## config.mk

```make
export PLATFORM = asap7
export DESIGN_NAME = dev_csr_initiator
export DESIGN_NICKNAME = d
export VERILOG_FILES = /design/src/rtl/dev_csr_initiator.sv
export SDC_FILE = /design/constraint.sdc
export NUM_CORES = 1
export LEC_CHECK = 0
export BUFFER_PORTS_ARGS = -buffer_cell BUFx2_ASAP7_75t_R
export CORE_ASPECT_RATIO = 1.2
export CORE_UTILIZATION = 46
export CORNER = BC
export DETAILED_ROUTE_END_ITERATION = 8
export PLACE_DENSITY = 0.77
export SYNTH_ARGS = -nofsm -noshare
export SYNTH_HDL_FRONTEND = slang
export SYNTH_SLANG_ARGS = --single-unit
```

## constraint.sdc

```tcl
# times in ps, capacitances in fF
create_clock -name clk_i -period 250 [get_ports clk_i]
set_input_delay 75 -clock clk_i [delete_from_list [all_inputs] [get_ports clk_i]]
set_output_delay 75 -clock clk_i [all_outputs]
set_load 1 [all_outputs]
```

## src/rtl/dev_csr_initiator.sv

```systemverilog
// Manager-side CSR initiator: host commands go out through a one-entry request
// register; read data returns in order through a one-entry response buffer.
module dev_csr_initiator #(
    parameter int RegDataWidth   = 32,
    parameter int RegAddrWidth   = 3,
    parameter int MaxOutstanding = 2
) (
    input  logic                    clk_i,
    input  logic                    rst_i,
    input  logic [RegAddrWidth-1:0] cmd_addr_i,
    input  logic [RegDataWidth-1:0] cmd_wr_data_i,
    input  logic                    cmd_wr_en_i,
    input  logic                    cmd_valid_i,
    output logic                    cmd_ready_o,
    output logic [RegDataWidth-1:0] rd_data_o,
    output logic                    rd_valid_o,
    input  logic                    rd_ready_i,
    output logic [RegAddrWidth-1:0] csr_addr_o,
    output logic [RegDataWidth-1:0] csr_wr_data_o,
    output logic                    csr_wr_en_o,
    output logic                    csr_req_valid_o,
    input  logic                    csr_req_ready_i,
    input  logic [RegDataWidth-1:0] csr_rd_data_i,
    input  logic                    csr_rsp_valid_i,
    output logic                    csr_rsp_ready_o,
    output logic                    busy_o,
    output logic                    err_o
);

    localparam int CntW = $clog2(MaxOutstanding + 1);
    localparam logic [CntW-1:0] MaxCnt = CntW'(MaxOutstanding);

    logic                    req_v_reg, req_v_next;
    logic [RegAddrWidth-1:0] req_addr_reg, req_addr_next;
    logic [RegDataWidth-1:0] req_wr_data_reg, req_wr_data_next;
    logic                    req_wr_en_reg, req_wr_en_next;
    logic [CntW-1:0]         rd_cnt_reg, rd_cnt_next;
    logic [CntW-1:0]         infl_reg, infl_next;
    logic                    rd_valid_reg, rd_valid_next;
    logic [RegDataWidth-1:0] rd_data_reg, rd_data_next;
    logic                    err_reg, err_next;

    logic cmd_ready, cmd_hs, cmd_rd, req_hs, rd_issue;
    logic rsp_ready, rsp_hs, rsp_expected, host_hs;

    // Credit check uses the registered count only, so a freed credit is seen next cycle.
    assign cmd_ready    = (!req_v_reg || csr_req_ready_i) && (cmd_wr_en_i || (rd_cnt_reg < MaxCnt));
    assign cmd_hs       = cmd_valid_i && cmd_ready;
    assign cmd_rd       = cmd_hs && !cmd_wr_en_i;
    assign req_hs       = req_v_reg && csr_req_ready_i;
    assign rd_issue     = req_hs && !req_wr_en_reg;
    assign rsp_ready    = !rd_valid_reg || rd_ready_i;
    assign rsp_hs       = csr_rsp_valid_i && rsp_ready;
    assign rsp_expected = rsp_hs && ((infl_reg != '0) || rd_issue);
    assign host_hs      = rd_valid_reg && rd_ready_i;

    always_comb begin
        req_v_next       = req_v_reg;
        req_addr_next    = req_addr_reg;
        req_wr_data_next = req_wr_data_reg;
        req_wr_en_next   = req_wr_en_reg;
        rd_cnt_next      = rd_cnt_reg;
        infl_next        = infl_reg;
        rd_valid_next    = rd_valid_reg;
        rd_data_next     = rd_data_reg;
        err_next         = err_reg;

        if (cmd_hs) begin
            req_v_next       = 1'b1;
            req_addr_next    = cmd_addr_i;
            req_wr_data_next = cmd_wr_data_i;
            req_wr_en_next   = cmd_wr_en_i;
        end else if (req_hs) begin
            req_v_next = 1'b0;
        end

        case ({cmd_rd, host_hs})
            2'b10:   rd_cnt_next = rd_cnt_reg + CntW'(1);
            2'b01:   rd_cnt_next = rd_cnt_reg - CntW'(1);
            default: rd_cnt_next = rd_cnt_reg;
        endcase

        case ({rd_issue, rsp_expected})
            2'b10:   infl_next = infl_reg + CntW'(1);
            2'b01:   infl_next = infl_reg - CntW'(1);
            default: infl_next = infl_reg;
        endcase

        // A new capture wins over the host draining the buffer in the same cycle.
        if (rsp_expected) begin
            rd_valid_next = 1'b1;
            rd_data_next  = csr_rd_data_i;
        end else if (host_hs) begin
            rd_valid_next = 1'b0;
        end

        if (rsp_hs && !rsp_expected) begin
            err_next = 1'b1;
        end
    end

    always_ff @(posedge clk_i) begin
        if (rst_i) begin
            req_v_reg       <= 1'b0;
            req_addr_reg    <= '0;
            req_wr_data_reg <= '0;
            req_wr_en_reg   <= 1'b0;
            rd_cnt_reg      <= '0;
            infl_reg        <= '0;
            rd_valid_reg    <= 1'b0;
            rd_data_reg     <= '0;
            err_reg         <= 1'b0;
        end else begin
            req_v_reg       <= req_v_next;
            req_addr_reg    <= req_addr_next;
            req_wr_data_reg <= req_wr_data_next;
            req_wr_en_reg   <= req_wr_en_next;
            rd_cnt_reg      <= rd_cnt_next;
            infl_reg        <= infl_next;
            rd_valid_reg    <= rd_valid_next;
            rd_data_reg     <= rd_data_next;
            err_reg         <= err_next;
        end
    end

    assign cmd_ready_o     = cmd_ready;
    assign csr_rsp_ready_o = rsp_ready;
    assign csr_req_valid_o = req_v_reg;
    assign csr_addr_o      = req_addr_reg;
    assign csr_wr_data_o   = req_wr_data_reg;
    assign csr_wr_en_o     = req_wr_en_reg;
    assign rd_valid_o      = rd_valid_reg;
    assign rd_data_o       = rd_data_reg;
    assign err_o           = err_reg;
    assign busy_o          = req_v_reg || (infl_reg != '0) || rd_valid_reg;

endmodule

```

==> qor.yml, run 1 <==
status: "finished, final reports clean"
ctsResizeCount: 0
vias: 3742
grt_max_degree: 45
io_buffers: 147
hold_class: "input port to flop"
ys_seq_area_frac: 0.479
worstPathCellList: "OA22x2, BUFx2"
critPathMaxStageDelay_ps: 50
die-area_sq_um: 143
final_area_sq_um: 59.1
final_util: 0.607
final-seq-area_sq_um: 21.9
coreArea_sq_um: 97.4
cp_max_fo: 10
num_antenna_cells: 0
cts_hold_buf: 0
required_ps: 175
max_cap_violations: 0
synth_area_sq_um: 45.7
gp_congestion: 0.533
rsz0062_at_grt: "no"
crit_path_start_kind: "flop"
cts_setup_buffers: 0
critical_path_class: "flop to primary output"
fin_tns_setup_ps: 0
core.rowCount: 40
viasPerCell: 6.47
placed_area_sq_um: 57.0
die_w_microns: 11.1
dp_slack_ps: 25.6
finalWorstSetupSlack_ps: 23.9
ios: 148
antenna_left: 0
multi_input_area_sq_um: 17.8
grt_pass1_vias: 3694
synth_nets: 430
grt.total_usage: 0.0925
wire_per_inst_microns: 1.85
fin_skew_ps: 2.67
p_leak_nw: 35.4
drc: 0
drive_gt1_frac: 0.508
final_max_slew_viol_count: 0
clk_latency_ps: 46
cts_buffers: 9
finalCriticalPeriod_ps: 226
fillCellCount: 556
syn_avg_cell_area_sq_um: 0.128
hold_viol: 0
synth_cell_type_count: 25
clock-sinks: 75
overflow: 0
clk_pin_slew_ps: 18
drt-total-wl_microns: 1070
first_pass_iters: 2
tightestPinTransition_ps: 90.2
cp-end-kind: "primary output"
place_hpwl_microns: 794
initial_core_util: 0.469
critPathArrivalTime_ps: 151
ys_ff_latch: 75
synthToLayoutAreaGrowth_pct: 29.4
syn_inst: 356
ys_warn_count: 1
powerDensity_nw_per_um2: 18200
cts_buffer_depth: 2
setup_viol: 0
grt_pass1_wl_microns: 1710
clock.fmax_ghz: 4.42
finalCritPeriodShare: 0.904
irDropWorstVdd_mv: 6.15
cpMaxStageDelayCell: "DFFHQNx1"
ctsHtreeMaxLevel: 3
final_nets: 567
maxSlewHeadroom: 0.718
drtIter0Drc: 118
die_h_microns: 12.9
cts_tree: "built"
cts_root_buf: "BUFx4"
-- cell usage after synthesis --
library cell | number | area (sq um)
OR2x2 | 3 | 0.262
NAND2x1 | 5 | 0.437
BUFx3 | 9 | 0.787
OAI22x1 | 1 | 0.146
AND3x1 | 4 | 0.350
AO31x2 | 2 | 0.467
AO21x1 | 69 | 6.04
AND4x2 | 1 | 0.117
AOI21x1 | 3 | 0.350
DFFHQNx1 | 75 | 21.9
OA21x2 | 4 | 0.408
INVx1 | 79 | 3.46
NAND2x2 | 1 | 0.146
INVx2 | 1 | 0.0583
OR4x1 | 1 | 0.102
OA211x2 | 67 | 7.81
AND4x1 | 1 | 0.102
AOI211x1 | 1 | 0.175
OA22x2 | 2 | 0.292
OAI21x1 | 1 | 0.117
OR5x1 | 2 | 0.233
BUFx6f | 2 | 0.292
OR3x1 | 2 | 0.175
BUFx2 | 19 | 1.39
NOR2x1 | 1 | 0.0875
-- cell type report --
type / instances / area share
clock inverters: 2 / 0.00247
repair buffers: 156 / 0.195
multi-input cells: 171 / 0.302
well taps: 80 / 0.0395
inverters: 80 / 0.0595
flip-flops and latches: 75 / 0.370
clock buffers: 14 / 0.0321
-- stage by stage --
step	hold slack [ps]	instances	power, mW
2_1_floorplan	44.6	356	0.664
5_1_grt	39.9	578	1.10
6_report	42.0	578	1.07
4_1_cts	40.0	578	1.08
3_5_place_dp	46.1	562	0.732
3_3_place_gp	46.2	562	0.729
-- placed cells by master, fill, tap and decap left out, types with 2 or more instances in the layout --
| master | instances |
|---|---|
| OR5x1 | 2 |
| BUFx3 | 9 |
| AO31x2 | 2 |
| OR3x1 | 2 |
| NAND2x1 | 5 |
| AOI21x1 | 3 |
| BUFx4 | 9 |
| OA211x2 | 67 |
| INVx1 | 79 |
| OR2x2 | 3 |
| INVx3 | 2 |
| OA22x2 | 2 |
| AO21x1 | 69 |
| BUFx4f | 2 |
| DFFHQNx1 | 75 |
| OA21x2 | 4 |
| AND3x1 | 4 |
| BUFx2 | 148 |
-- routing by layer --
metal | wire length [microns] | global-route usage | share of wire | vias to the layer above
M7 | 0 | 0 | 0 | -
M6 | 0 | 0 | 0 | 0
M5 | 76 | 0.0477 | 0.071 | 0
M4 | 110 | 0.0374 | 0.10 | 89
M3 | 464 | 0.163 | 0.43 | 282
M2 | 417 | 0.211 | 0.39 | 1895
M1 | - | - | - | 1476
-- where the power goes --
group | internal (mW) | leakage [nW] | switching, mW
clock | 0.194 | 1.69 | 0.163
combinational | 0.116 | 21.5 | 0.0929
sequential | 0.494 | 12.2 | 0.0115
total | 0.804 | 35.4 | 0.268
-- path summary, 6_finish.rpt --
path | start | endpoint | slack (ps) | cells past startpoint
min reg2reg | err_o | err_o | 46 | 2
max reg2reg | infl_reg[1] | rd_data_o[22] | 64 | 5
max | csr_req_valid_o | cmd_ready_o | 24 | 2
min | rst_i | csr_req_valid_o | 42 | 2
-- critical path, delay by kind of cell (launching register included) --
kind | cells | cell delay, ps
AO/OA/AOI/OAI | 1 | 35
buffers and inverters | 1 | 19
flip-flops | 1 | 50
-- logic make-up after synthesis --
group / share of synthesized area
AOI/OAI and AO/OA: 0.346
DFF: 0.479
buffers and inverters: 0.131
and+or+nand+nor: 0.0441
No activity file was read; power rests on OpenSTA's default activity.
==> run 2: changes to the inputs <==
Settings changed: BUFFER_PORTS_ARGS -buffer_cell BUFx2_ASAP7_75t_R to not set, DONT_BUFFER_PORTS set to 1, PLACE_DENSITY 0.77 to not set.
==> qor.yml, run 2 (synthesis gave the netlist of run 1 again) <==
p_int_mw: 0.722  # -10%
grt.total_usage: 0.0794  # -0.0131
grt_max_degree: 51  # +13%
initial_core_util: 0.469  # unchanged
routed-wl-m3_microns: 369  # -20%
fin_tns_setup_ps: 0  # unchanged
fin_skew_ps: 3.15  # +0.483 ps
power.share.combinational: 0.150  # -0.045
hold_ws_ps: 20.2  # -21.8 ps
powerDensity_nw_per_um2: 20000  # +10%
critical_path_class: "flop to primary output"
seq_power_share: 0.529  # +0.058
drive_gt1_frac: 0.292  # -0.216
wl_m2_microns: 340  # -18%
final_max_slew_viol_count: 0  # unchanged
fillCellCount: 495  # -11%
placed_area_sq_um: 46.1  # -19%
cts_buffers: 9  # unchanged
max_cap_violations: 0  # unchanged
cts_tree: "built"
ctsResizeCount: 0  # unchanged
clock.fmax_ghz: 4.78  # +8.1%
antenna_left: 0  # unchanged
first_pass_iters: 3  # +1
overflow: 0  # unchanged
die-area_sq_um: 143  # unchanged
place_hpwl_microns: 683  # -14%
critPathMaxStageDelay_ps: 54  # +4 ps
cts_buffer_depth: 2  # unchanged
finalCritPeriodShare: 0.836  # -0.0681
cp_max_fo: 7  # -3
drt-total-wl_microns: 954  # -11%
dr_wl_m4_microns: 152  # +38%
die_w_microns: 11.1  # unchanged
drtIter0Drc: 57  # -52%
hold_depth: 1  # -1
ios: 148  # unchanged
crit_path_start_kind: "flop"
final_area_sq_um: 47.8  # -19%
final_util: 0.490  # -0.116
power_switching_mw: 0.233  # -13%
rsz0062_at_grt: "no"
ctsHtreeMaxLevel: 3  # unchanged
die_h_microns: 12.9  # unchanged
critPathArrivalTime_ps: 134  # -17 ps
status: "finished, final reports clean"
viasPerCell: 7.19  # +11%
p_sw_frac: 0.244  # -0.00549
grt_pass1_wl_microns: 1430  # -16%
grt_pass1_vias: 2835  # -23%
coreArea_sq_um: 97.4  # unchanged
setup_viol: 0  # unchanged
synthToLayoutAreaGrowth_pct: 4.60
tightestPinTransition_ps: 94.9  # +4.73 ps
core.rowCount: 40  # unchanged
drc: 0  # unchanged
clk_latency_ps: 46  # about the same
io_buffers: 0  # -100%
hold_viol: 0  # unchanged
final_common_cell: "INVx1"
reg2regPathDepth: 5  # unchanged
cts_hold_buf: 0  # unchanged
maxSlewHeadroom: 0.703  # -0.0148
vias: 3064  # -18%
cts_root_buf: "BUFx4"
cp-end-kind: "primary output"
cpMaxStageDelayCell: "DFFHQNx1"
num_antenna_cells: 0  # unchanged
p_leak_nw: 27.6  # -22%
clkPwrFrac: 0.320  # -0.013
final_nets: 417  # -26%
layout_common_cells: "INVx1, DFFHQNx1, AO21x1, OA211x2, BUFx4"
required_ps: 175  # about the same
hold_class: "input port to flop"
cts_setup_buffers: 0  # unchanged
clock-sinks: 75  # unchanged
gp_congestion: 0.521  # -2.2%
irDropWorstVdd_mv: 5.29  # -14%
clk_pin_slew_ps: 17  # about the same
wire_per_inst_microns: 2.24  # +21%
finalCriticalPeriod_ps: 209  # -17.0 ps
worstPathCellList: "AND4x1, INVx1"
-- run 2: cell count changes in the layout (fill, tap and decap cells not counted) --
| cell | change |
|---|---|
| BUFx2 | -147 |
| BUFx3 | -4 |
| BUFx12 | +1 |
| BUFx24 | -1 |
| BUFx4f | -1 |
| BUFx6f | +1 |
| INVx3 | -1 |
-- run 2: stage by stage --
stage	total power, mW	setup slack [ps]	instances
floorplan	0.664	49.5	356
global placement	0.665	43.1	412
detailed placement	0.666	41.2	412
CTS	0.961	38.5	426
global route	0.982	33.9	426
finish	0.955	41.0	426
-- run 2: power by group through the flow --
stage               clock network [mW]  logic, mW  registers, mW
detailed placement                   0      0.144          0.522
finish                           0.306      0.144          0.506
global route                     0.323      0.152          0.507
CTS                              0.310      0.145          0.506
floorplan                            0      0.143          0.520
global placement                     0      0.143          0.521
-- run 2: final cells by class --
type                    count  area, sq um  area share
multi-input cells         171         17.8       0.373
flip-flops and latches     75         21.9       0.458
well taps                  80         2.33      0.0488
clock inverters             1       0.0729     0.00153
clock buffers              13         1.57      0.0330
inverters                  80         3.51      0.0736
repair buffers              6        0.583      0.0122
-- run 2: path summary, 6_finish.rpt --
kind,start,end,slack [ps]
worst min register to register,err_o,err_o,46
worst max register to register,infl_reg[1],rd_data_o[2],59
worst min-delay path,rst_i,csr_req_valid_o,20
worst max-delay path,rd_valid_o,busy_o,41
-- run 2: layer usage --
layer,global-route usage,part of all wire
M7,0,0
M3,0.127,0.39
M5,0.0492,0.096
M6,0,0
M4,0.0501,0.16
M2,0.173,0.36
-- run 2: worst max-delay path: cells and delay by family (launching register included) --
family / cells / cell delay, ps
buf+inv: 1 / 7
flops: 1 / 54
simple gates: 1 / 27
